## config.mk

```make
export PLATFORM = ihp-sg13g2
export DESIGN_NAME = dca_matrix_store_from_mreg
export DESIGN_NICKNAME = d
export VERILOG_FILES = /design/src/rtl/dca_matrix_store_from_mreg.sv
export SDC_FILE = /design/constraint.sdc
export NUM_CORES = 1
export LEC_CHECK = 0
export BUFFER_PORTS_ARGS = -buffer_cell sg13g2_buf_2
export CORE_AREA = 20 20 83 86
export DETAILED_ROUTE_END_ITERATION = 10
export DIE_AREA = 0 0 103 106
export HOLD_SLACK_MARGIN = 0.12
export SETUP_SLACK_MARGIN = 0.1
export SYNTH_ARGS = -nofsm -noshare
export SYNTH_HDL_FRONTEND = slang
export SYNTH_SLANG_ARGS = --single-unit
```

## constraint.sdc

```tcl
create_clock -name clk -period 1.01 [get_ports clk]
set_input_delay 0.202 -clock clk [delete_from_list [all_inputs] [get_ports clk]]
set_output_delay 0.202 -clock clk [all_outputs]
set_load 0.005 [all_outputs]
```

## src/rtl/dca_matrix_store_from_mreg.sv

```systemverilog
// dca_matrix_store_from_mreg
//   Streams the rows of a filled DCA matrix register (mreg) out as tensor rows
//   with a valid/ready/last handshake. Only the first num_row rows are emitted.
//   The remaining padded rows are then drained, so that the mreg is empty and
//   realigned for the next matrix.
//
// Ports
//   clk, rstnn                 clock, asynchronous active-low reset
//   clear                      synchronous abort to IDLE (priority over enable)
//   enable                     advances FSM and row counter; low = hold
//   busy                       high when not IDLE
//   store_num_row_m1           rows to emit minus 1, sampled at accept
//   storereg_wrequest/wready   producer hands over a full mreg
//   mreg_move_renable          pop the mreg head row
//   mreg_move_rdata_list1d     current mreg head row
//   store_tensor_row_r*        outgoing row stream (valid/ready/last/data)
//   store_num_col_m1           columns to keep minus 1 (macro build only)
//
// Build option
//   DCA_MATRIX_STORE_COL_MASK_EN: adds store_num_col_m1. It is latched at accept,
//   and in SEND the columns above it are replaced with TENSOR_ZERO.

module dca_matrix_store_from_mreg #(
   parameter int MATRIX_SIZE_PARA = 4,
   parameter int TENSOR_PARA      = 0,
   localparam int MATRIX_NUM_ROW   = MATRIX_SIZE_PARA,
   localparam int MATRIX_NUM_COL   = MATRIX_SIZE_PARA,
   localparam int BW_TENSOR_SCALAR = (TENSOR_PARA == 1) ? 16 : (TENSOR_PARA == 2) ? 32 : 8,
   localparam int BW_TENSOR_ROW    = MATRIX_NUM_COL * BW_TENSOR_SCALAR,
   localparam int BW_ROW_INDEX     = (MATRIX_NUM_ROW > 1) ? $clog2(MATRIX_NUM_ROW) : 1,
   localparam int BW_COL_INDEX     = (MATRIX_NUM_COL > 1) ? $clog2(MATRIX_NUM_COL) : 1
) (
   input  logic                     clk,
   input  logic                     rstnn,
   input  logic                     clear,
   input  logic                     enable,
   output logic                     busy,
   input  logic [BW_ROW_INDEX-1:0]  store_num_row_m1,
`ifdef DCA_MATRIX_STORE_COL_MASK_EN
   input  logic [BW_COL_INDEX-1:0]  store_num_col_m1,
`endif
   input  logic                     storereg_wrequest,
   output logic                     storereg_wready,
   output logic                     mreg_move_renable,
   input  logic [BW_TENSOR_ROW-1:0] mreg_move_rdata_list1d,
   output logic                     store_tensor_row_rvalid,
   output logic                     store_tensor_row_rlast,
   output logic [BW_TENSOR_ROW-1:0] store_tensor_row_rdata,
   input  logic                     store_tensor_row_rready
);

   localparam logic [BW_TENSOR_SCALAR-1:0] TENSOR_ZERO = '0;
   localparam logic [BW_ROW_INDEX-1:0]     ROW_LAST    = BW_ROW_INDEX'(MATRIX_NUM_ROW - 1);

   typedef enum logic [1:0] {IDLE, SEND, DRAIN} state_t;

   state_t                    state, state_next;
   logic [BW_ROW_INDEX-1:0]   cnt, cnt_next;
   logic [BW_ROW_INDEX-1:0]   num_m1, num_m1_next;
   logic [BW_ROW_INDEX-1:0]   num_row_clamped;
   logic [BW_TENSOR_ROW-1:0]  head_masked;
   logic                      fire;

   // The clamp is only needed when the index field can encode values past N-1.
   generate
      if ((1 << BW_ROW_INDEX) > MATRIX_NUM_ROW) begin : g_row_clamp
         assign num_row_clamped = (store_num_row_m1 > ROW_LAST) ? ROW_LAST : store_num_row_m1;
      end else begin : g_row_pass
         assign num_row_clamped = store_num_row_m1;
      end
   endgenerate

`ifdef DCA_MATRIX_STORE_COL_MASK_EN
   localparam logic [BW_COL_INDEX-1:0] COL_LAST = BW_COL_INDEX'(MATRIX_NUM_COL - 1);
   logic [BW_COL_INDEX-1:0] col_m1, col_m1_next, num_col_clamped;

   generate
      if ((1 << BW_COL_INDEX) > MATRIX_NUM_COL) begin : g_col_clamp
         assign num_col_clamped = (store_num_col_m1 > COL_LAST) ? COL_LAST : store_num_col_m1;
      end else begin : g_col_pass
         assign num_col_clamped = store_num_col_m1;
      end
   endgenerate

   always_comb begin
      head_masked = mreg_move_rdata_list1d;
      for (int unsigned c = 0; c < MATRIX_NUM_COL; c++) begin
         if (c > 32'(col_m1)) head_masked[c*BW_TENSOR_SCALAR +: BW_TENSOR_SCALAR] = TENSOR_ZERO;
      end
   end
`else
   assign head_masked = mreg_move_rdata_list1d;
`endif

   // State register
   always_ff @(posedge clk or negedge rstnn) begin
      if (!rstnn) begin
         state  <= IDLE;
         cnt    <= '0;
         num_m1 <= '0;
`ifdef DCA_MATRIX_STORE_COL_MASK_EN
         col_m1 <= '0;
`endif
      end else begin
         state  <= state_next;
         cnt    <= cnt_next;
         num_m1 <= num_m1_next;
`ifdef DCA_MATRIX_STORE_COL_MASK_EN
         col_m1 <= col_m1_next;
`endif
      end
   end

   // Next-state logic
   always_comb begin
      state_next  = state;
      cnt_next    = cnt;
      num_m1_next = num_m1;
`ifdef DCA_MATRIX_STORE_COL_MASK_EN
      col_m1_next = col_m1;
`endif
      if (clear) begin
         state_next = IDLE;
         cnt_next   = '0;
      end else if (enable) begin
         case (state)
            IDLE: begin
               if (storereg_wrequest) begin
                  state_next  = SEND;
                  cnt_next    = '0;
                  num_m1_next = num_row_clamped;
`ifdef DCA_MATRIX_STORE_COL_MASK_EN
                  col_m1_next = num_col_clamped;
`endif
               end
            end
            SEND: begin
               if (fire) begin
                  if (cnt == num_m1) begin
                     // Last emitted row: skip DRAIN when the mreg is already empty.
                     if (cnt == ROW_LAST) begin
                        state_next = IDLE;
                        cnt_next   = '0;
                     end else begin
                        state_next = DRAIN;
                        cnt_next   = cnt + BW_ROW_INDEX'(1);
                     end
                  end else begin
                     cnt_next = cnt + BW_ROW_INDEX'(1);
                  end
               end
            end
            DRAIN: begin
               if (cnt == ROW_LAST) begin
                  state_next = IDLE;
                  cnt_next   = '0;
               end else begin
                  cnt_next = cnt + BW_ROW_INDEX'(1);
               end
            end
            default: begin
               state_next = IDLE;
               cnt_next   = '0;
            end
         endcase
      end
   end

   // Outputs. clear suppresses valid and the mreg shift in its cycle.
   always_comb begin
      storereg_wready         = (state == IDLE);
      busy                    = (state != IDLE);
      store_tensor_row_rvalid = (state == SEND) && enable && !clear;
      fire                    = store_tensor_row_rvalid && store_tensor_row_rready;
      mreg_move_renable       = fire || ((state == DRAIN) && enable && !clear);
      store_tensor_row_rlast  = store_tensor_row_rvalid && (cnt == num_m1);
      store_tensor_row_rdata  = store_tensor_row_rvalid ? head_masked : '0;
   end

endmodule

```

==> impl_metrics.json, run 1 <==
{
  "crit_fanout": 8,
  "slowest_stage": "dfrbpq_2",
  "cap_violations": 0,
  "whs_path_depth": 2,
  "cp_data_arrival_time_ns": 0.89,
  "grt_pass1_wl_mm": 5.89,
  "path_class": "reg2out",
  "min_period_ns": 1.09,
  "start_util_pct": 28.4,
  "drv_fanout": 0,
  "drt_wl_total_mm": 4.29,
  "grt_pass1_vias": 803,
  "hold_ws_ns": 0.251,
  "cp_slowest_stage_delay_ns": 0.19,
  "hold_buffers": 0,
  "chipWidth_um": 103,
  "fin_ws_ns": -0.0792,
  "n_tap_cell": 0,
  "startpoint": "state[0]",
  "skew_ns": 0.00912,
  "hp-class": "in2reg",
  "rows": 16,
  "dr_wl_metal4_um": 18,
  "layout_commonest_cell": "buf_2",
  "p_per_area_mw_per_mm2": 356,
  "irDropWorstVdd_v": 0.00592,
  "wl_metal3_mm": 2.02,
  "violations": "setup timing",
  "layout_worst_path_cycle_share_pct": 108,
  "slew-limit-headroom_pct": 94.6,
  "wl_metal2_mm": 2.26,
  "wl_per_cell_um": 24.3,
  "hold_start": "store_num_row_m1[0]",
  "drt_first_iter_violations": 22,
  "final_cell_mix": "buf_2, and2_1, buf_1",
  "antenna_found_initial": 0,
  "htree_levels": 1,
  "first_pass_iters": 3,
  "worst_r2r_path_depth": 6,
  "clock-sinks": 6,
  "worstMarginPinSlew_ns": 0.134,
  "setup_tns_ns": -2.28,
  "setup-violations-final": 33,
  "clk_latency_ns": 0.15,
  "top_level_ports": 77,
  "synth_nets": 120,
  "portBuffers": 76,
  "grt_setup_unrepaired": "true",
  "final_nets": 218,
  "required_ns": 0.81,
  "crit_path_end_kind": "output pin",
  "r2r_start": "state[0]",
  "start_kind": "flop",
  "dp_hpwl_mm": 3.77,
  "status": "finished, violations left",
  "cts_tree": "done",
  "synthCells": 80,
  "layout.cells.non_filler": 177,
  "via_per_inst": 4.56,
  "numCtsBuffers": 3,
  "syn_area_per_cell_sq_um": 13.4,
  "crit_chain": "nor2b_2 > and2_2 > buf_1 > and3_1 > buf_2",
  "die_area_sq_mm": 0.0109,
  "grt_max_degree": 9,
  "drv_slew": 0,
  "post-route-drc-count": 0,
  "syn_area_sq_mm": 0.00107,
  "yosys.cell_types.count": 22,
  "dieHeight_um": 106,
  "detail-route-antenna-nets": 0,
  "fp.coreArea_sq_mm": 0.00377,
  "cts.clk_slew.worst_paths_ns": 0.04,
  "pre_cts_slack_ns": -0.0440,
  "grt.overflow.total": 0,
  "gr-usage-all-layers_pct": 5.12,
  "synth_seq_cells": 6,
  "drive_above_1_share_pct": 54.2,
  "cellLeakagePower_nw": 129,
  "gp_congestion": 0.601,
  "diodes": 0,
  "fmaxAchievable_mhz": 918,
  "dp.cells": 165,
  "cts_root_buf": "buf_2",
  "hold_violations": 0,
  "cts_max_path_buffers": 2,
  "seq_area_frac_synth_pct": 27.5,
  "yosysWarnings": 1,
  "vias": 808,
  "syn_to_final_growth_pct": 83.6
}
==> worst max-delay path, delay by kind of cell, from the launching register on <==
kind                   cells  cell delay [ns]
flip-flops                 1             0.19
AND/OR/NAND/NOR            3             0.38
buffers and inverters      2             0.18
==> per-stage QoR <==
stage / instance area [sq um] / utilization [%] / power (mW)
2_1_floorplan: 1070 / - / 0.456
3_3_place_gp: 1780 / 47.1 / 0.550
3_5_place_dp: 1780 / 47.1 / 0.553
4_1_cts: 1910 / 50.7 / 0.691
5_1_grt: 1970 / 52.1 / 0.728
6_report: 1970 / 52.1 / 0.699
==> final cells by class <==
cell class,count,area (sq um)
multi-input cells,66,673
repair buffers,97,936
clock buffers,4,34.5
inverters,4,23.6
fillers,233,1810
flip-flops and latches,6,298
==> routing by layer <==
layer   track usage [%]  share of wire [%]
Metal5                0                  0
Metal4                0               0.42
Metal3             8.53                 47
Metal2             12.6                 53
==> cell usage after synthesis (all sizes together) <==
cell / n / area [sq um]
inv: 4 / 23.6
a21o: 1 / 12.7
o21ai: 5 / 45.4
nor2b: 4 / 43.5
nand4: 1 / 10.9
mux2: 4 / 72.6
buf: 4 / 85.3
xnor2: 3 / 43.5
or2: 1 / 10.9
and3: 1 / 12.7
nor4: 1 / 10.9
nor2: 2 / 14.5
a21oi: 2 / 18.1
nand3: 1 / 9.07
nand2b: 3 / 27.2
and2: 34 / 308
nand3b: 1 / 12.7
nand2: 2 / 14.5
dfrbpq: 6 / 294
==> logic make-up (layout without fill, tap and decap cells) <==
kind of cell | after synthesis | count (layout) | share of synthesized area [%]
AOI/OAI and AO/OA | 8 | 8 | 7.12
xor gates and xnor gates | 3 | 3 | 4.07
buffers and inverters | 8 | 105 | 10.2
DFF | 6 | 6 | 27.5
muxes | 4 | 4 | 6.78
and+or+nand+nor | 51 | 51 | 44.4
==> registers in the layout (all words and copies together), names as in the netlist <==
| register | cells |
|---|---|
| state | 2 |
| cnt | 2 |
| num_m1 | 2 |
==> final timing paths <==
check	endpoint	slack, ns
min	num_m1[0]	0.25
min in group asynchronous	cnt[0]	0.27
max reg2reg	state[0]	0.04
min reg2reg	num_m1[0]	0.33
max in group asynchronous	num_m1[1]	0.70
max	store_tensor_row_rlast	-0.08
==> power breakdown <==
group          switching, mW  internal (mW)
Combinational         0.0775          0.128
Sequential            0.0117          0.354
Clock                 0.0579         0.0695
==> what timing repair did <==
| item | 4_1_cts | 5_1_grt |
|---|---|---|
| gates resized for setup | 9 | 4 |
| pin swaps | 34 | 3 |
| hold endpoints to repair | 0 | 0 |
| setup buffers | 3 | 5 |
| setup endpoints to repair | 35 | 42 |
(Power assumes the default switching activity.)
==> run 2: changes to the inputs <==
BUFFER_PORTS_ARGS = not set   (was -buffer_cell sg13g2_buf_2)
CORE_AREA = 18 18 81 84   (was 20 20 83 86)
DIE_AREA = 0 0 99 102   (was 0 0 103 106)
DONT_BUFFER_PORTS = 1   (was not set)
==> run 2 against run 1 <==
Effect of this change:
- the flow still finishes with violations (setup timing)
- register-to-register slack worse by 0.07 ns
- sequential share of layout area grew 8.4 points
- count of clock-buffer cells in the layout stayed put
- combinational power down 32%
- non-clock buffer count decreased by 81
- worst setup slack better by 0.051 ns
- total power is 9.8% lower
- via count is 26% lower
- worst hold slack worse by 0.10 ns
==> impl_metrics.json, run 2 (synthesized netlist as in run 1, its figures left out) <==
{
  "numCtsBuffers": 3,
  "grt_setup_unrepaired": "true",
  "worstMarginPinSlew_ns": 0.162,
  "setup_tns_ns": -0.275,
  "hold_violations": 0,
  "crit_path_end_kind": "flop",
  "grt_pass1_vias": 564,
  "dp.cells": 87,
  "final_area_sq_mm": 0.00127,
  "place_area_sq_mm": 0.00109,
  "portBuffers": 0,
  "n_tap_cell": 0,
  "violations": "setup timing",
  "vias": 596,
  "start_kind": "flop",
  "grt_pass1_wl_mm": 5.01,
  "drt_wl_total_mm": 3.73,
  "post-route-drc-count": 0,
  "antenna_found_initial": 0,
  "setup-violations-final": 18,
  "path_class": "reg2reg",
  "grt.overflow.total": 0,
  "layout.cells.non_filler": 96,
  "clk_latency_ns": 0.14,
  "regArea_sq_um": 298,
  "top_level_ports": 77,
  "status": "finished, violations left",
  "wl_per_cell_um": 38.9,
  "first_pass_iters": 4,
  "hold_ws_ns": 0.152,
  "skew_ns": 0.00416,
  "clock-sinks": 6,
  "detail-route-antenna-nets": 0,
  "cellLeakagePower_nw": 178,
  "dieHeight_um": 102,
  "htree_levels": 1,
  "syn_to_final_growth_pct": 18.3,
  "rows": 17,
  "multi_input_area_sq_um": 682,
  "dp_hpwl_mm": 3.33,
  "drv_fanout": 0,
  "cp_data_arrival_time_ns": 1.06,
  "die_area_sq_mm": 0.0101,
  "irDropWorstVdd_v": 0.00387,
  "layout_worst_path_cycle_share_pct": 103,
  "fill_cells": 274,
  "start_util_pct": 26.7,
  "fmaxAchievable_mhz": 963,
  "gp_congestion": 0.530,
  "diodes": 0,
  "slew-limit-headroom_pct": 93.5,
  "drt_first_iter_violations": 38,
  "final_cell_mix": "and2_1, buf_1, buf_2",
  "fin_ws_ns": -0.0282,
  "dr_wl_metal4_um": 64,
  "chipWidth_um": 99,
  "cts.clk_slew.worst_paths_ns": 0.04,
  "top_regs": "cnt: 2 flops, num_m1: 2 flops, state: 2 flops",
  "cts_root_buf": "buf_2",
  "cts_tree": "done",
  "required_ns": 1.03,
  "drv_slew": 0,
  "cts_max_path_buffers": 2,
  "layout_commonest_cell": "and2_1",
  "p_per_area_mw_per_mm2": 498,
  "fp.coreArea_sq_mm": 0.00401,
  "cap_violations": 0,
  "wl_metal2_mm": 2.00,
  "grt_max_degree": 9,
  "wl_metal3_mm": 1.67,
  "crit_fanout": 4,
  "drive_above_1_share_pct": 20.8,
  "hp-class": "in2async",
  "via_per_inst": 6.21,
  "min_period_ns": 1.04,
  "final_nets": 137,
  "gr-usage-all-layers_pct": 4.71
}
[run 2: critical path: stages, from the launching register on]
cell and delay (ns):
dfrbpq_2 0.18, buf_1 0.08, buf_8 0.08, mux2_1 0.15, o21ai_1 0.10, buf_1 0.10, nor4_2 0.13, nand2b_1 0.10
[run 2: final timing paths]
check | depth (start not counted) | slack (ns) | startpoint | to
worst max-delay path | 7 | -0.03 | state[0] | state[1]
worst max register to register | 7 | -0.03 | state[0] | state[1]
max in group asynchronous | 0 | 0.83 | rstnn | cnt[0]
worst min register to register | 1 | 0.33 | num_m1[0] | num_m1[0]
worst min-delay path | 0 | 0.15 | rstnn | num_m1[0]
min in group clk | 1 | 0.19 | store_num_row_m1[1] | num_m1[1]
[run 2: final cells by class]
class,count,area share [%]
multi-input combinational,66,53.9
inverter,4,2.15
sequential,6,23.5
clock buffer,4,2.72
timing repair buffer,16,17.8
[run 2: timing repair]
item                       4_1_cts  5_1_grt
setup buffers                    1        4
setup endpoints to repair       36       41
hold buffers                     0        0
pin swaps                        7        7
gates resized for setup          5       11
cloned                           0        0
[run 2: power breakdown]
group / internal (mW) / total, mW / switching [mW]
logic: 0.0795 / 0.141 / 0.0617
clock network: 0.0694 / 0.124 / 0.0546
registers: 0.354 / 0.365 / 0.0108
total: 0.503 / 0.631 / 0.127
[run 2: layer usage]
metal   global-route usage (%)  up-vias  part of all wire (%)
Metal5                       0        -                     0
Metal4                       0        0                   1.7
Metal3                    7.32       12                    45
Metal2                    12.0      291                    54
Metal1                       -      293                     -
[run 2: through the flow]
stage | utilization, % | total power, mW | setup slack, ns
after floorplan | - | 0.456 | 0.113
after global placement | 27.1 | 0.474 | 0.0636
after detailed placement | 27.1 | 0.477 | 0.0280
after CTS | 29.1 | 0.606 | -0.0273
after global routing | 31.6 | 0.657 | -0.0885
final | 31.6 | 0.631 | -0.0282
==> run 3: changes to the inputs <==
SKIP_CTS_REPAIR_TIMING = 1   (was not set)
==> run 3 against run 2 <==
Effect of this change:
- the run still ends with setup timing unresolved
- utilization decreased by 2.1 points
- sequential power about the same
- final cell count shrank 4.2%
- worst setup slack improved by 0.0053 ns
- count of clock-buffer cells in the layout is the same
- die area is the same
- critical path depth fell by 2
- total power is 3.6% lower
- first-iteration DRC count shrank 5.3%
- global-route usage about the same
- clock skew barely moved
- critical endpoint is now cnt[0]
- largest cell class unchanged
==> impl_metrics.json, run 3 (synthesized netlist as in run 1, its figures left out) <==
{
  "antenna_found_initial": 0,
  "cellLeakagePower_nw": 182,
  "drt_wl_total_mm": 3.69,
  "n_tap_cell": 0,
  "skew_ns": 0.00408,
  "top_regs": "cnt: 2 flops, num_m1: 2 flops, state: 2 flops",
  "dieHeight_um": 102,
  "post-route-drc-count": 0,
  "cts.clk_slew.worst_paths_ns": 0.04,
  "final_nets": 133,
  "hold_ws_ns": 0.152,
  "irDropWorstVdd_v": 0.00387,
  "fmaxAchievable_mhz": 968,
  "layout_worst_path_cycle_share_pct": 102,
  "layout_commonest_cell": "and2_1",
  "cp_data_arrival_time_ns": 1.06,
  "clk_latency_ns": 0.14,
  "final_area_sq_mm": 0.00118,
  "crit_path_end_kind": "flop",
  "hp-class": "in2async",
  "grt.overflow.total": 0,
  "slew-limit-headroom_pct": 92.1,
  "status": "finished, violations left",
  "pre_cts_slack_ns": 0.0280,
  "cts_root_buf": "buf_2",
  "diodes": 0,
  "via_per_inst": 6.47,
  "cts_tree": "done",
  "hold_violations": 0,
  "p_per_area_mw_per_mm2": 514,
  "path_class": "reg2reg",
  "wl_per_cell_um": 40.2,
  "min_period_ns": 1.03,
  "grt_pass1_wl_mm": 4.95,
  "required_ns": 1.03,
  "gp_congestion": 0.530,
  "fp.coreArea_sq_mm": 0.00401,
  "cap_violations": 0,
  "setup_tns_ns": -0.156,
  "first_pass_iters": 4,
  "drt_first_iter_violations": 36,
  "die_area_sq_mm": 0.0101,
  "rows": 17,
  "start_util_pct": 26.7,
  "top_level_ports": 77,
  "portBuffers": 0,
  "setup-violations-final": 9,
  "htree_levels": 1,
  "grt_max_degree": 9,
  "drv_slew": 0,
  "grt_pass1_vias": 559,
  "dp_hpwl_mm": 3.33,
  "syn_to_final_growth_pct": 10.5,
  "final_core_util_pct": 29.5,
  "fin_ws_ns": -0.0229,
  "crit_fanout": 4,
  "chipWidth_um": 99,
  "worstMarginPinSlew_ns": 0.197,
  "numCtsBuffers": 3,
  "gr-usage-all-layers_pct": 4.67,
  "drive_above_1_share_pct": 17.4,
  "final_cell_mix": "and2_1, buf_2, buf_1",
  "cts_max_path_buffers": 2,
  "detail-route-antenna-nets": 0,
  "drv_fanout": 0,
  "vias": 595,
  "violations": "setup timing",
  "grt_setup_unrepaired": "true",
  "start_kind": "flop",
  "place_area_sq_mm": 0.00109,
  "clock-sinks": 6
}
## run 3: changes by cell type in the layout (fill, tap and decap cells not counted), sizes merged
cell	delta
buf	-4
## run 3: area by class of cell
class | instances | area (sq um)
clock buffer | 4 | 34.5
fill | 275 | 2830
inverter | 4 | 23.6
multi-input combinational | 66 | 680
sequential | 6 | 296
timing repair buffer | 12 | 149
## run 3: critical path, stage by stage (launching register included)
cell and delay (ns):
dfrbpq_2 0.19, buf_1 0.11, mux2_1 0.20, o21ai_1 0.19
nor2b_1 0.15, mux2_1 0.09
## run 3: path summary, 6_finish.rpt
check                                    startpoint   endpoint  slack (ns)  cells past startpoint
worst max-delay path                       state[0]     cnt[0]       -0.02                      5
worst min-delay path                          rstnn  num_m1[0]        0.15                      0
worst max register to register             state[0]     cnt[0]       -0.02                      5
worst min register to register            num_m1[0]  num_m1[0]        0.33                      1
max in group asynchronous                     rstnn     cnt[0]        0.83                      0
min in group clk                store_num_row_m1[1]  num_m1[1]        0.19                      1
## run 3: report_power, final
part / switching [mW] / total [mW] / internal [mW]
clock network: 0.0543 / 0.124 / 0.0694
logic: 0.0569 / 0.120 / 0.0626
registers: 0.0107 / 0.365 / 0.354
total: 0.122 / 0.608 / 0.486
## run 3: through the flow
| step | power, mW | std cells |
|---|---|---|
| floorplan | 0.456 | 80 |
| global placement | 0.474 | 87 |
| detailed placement | 0.477 | 87 |
| CTS | 0.599 | 91 |
| global route | 0.634 | 92 |
| finish | 0.608 | 92 |
## run 3: routing by layer
layer   track usage, %  wire (um)  vias to the layer above
Metal5               0          0                        -
Metal4               0         43                        0
Metal3            7.40       1680                       10
Metal2            11.7       1970                      301
Metal1               -          -                      284
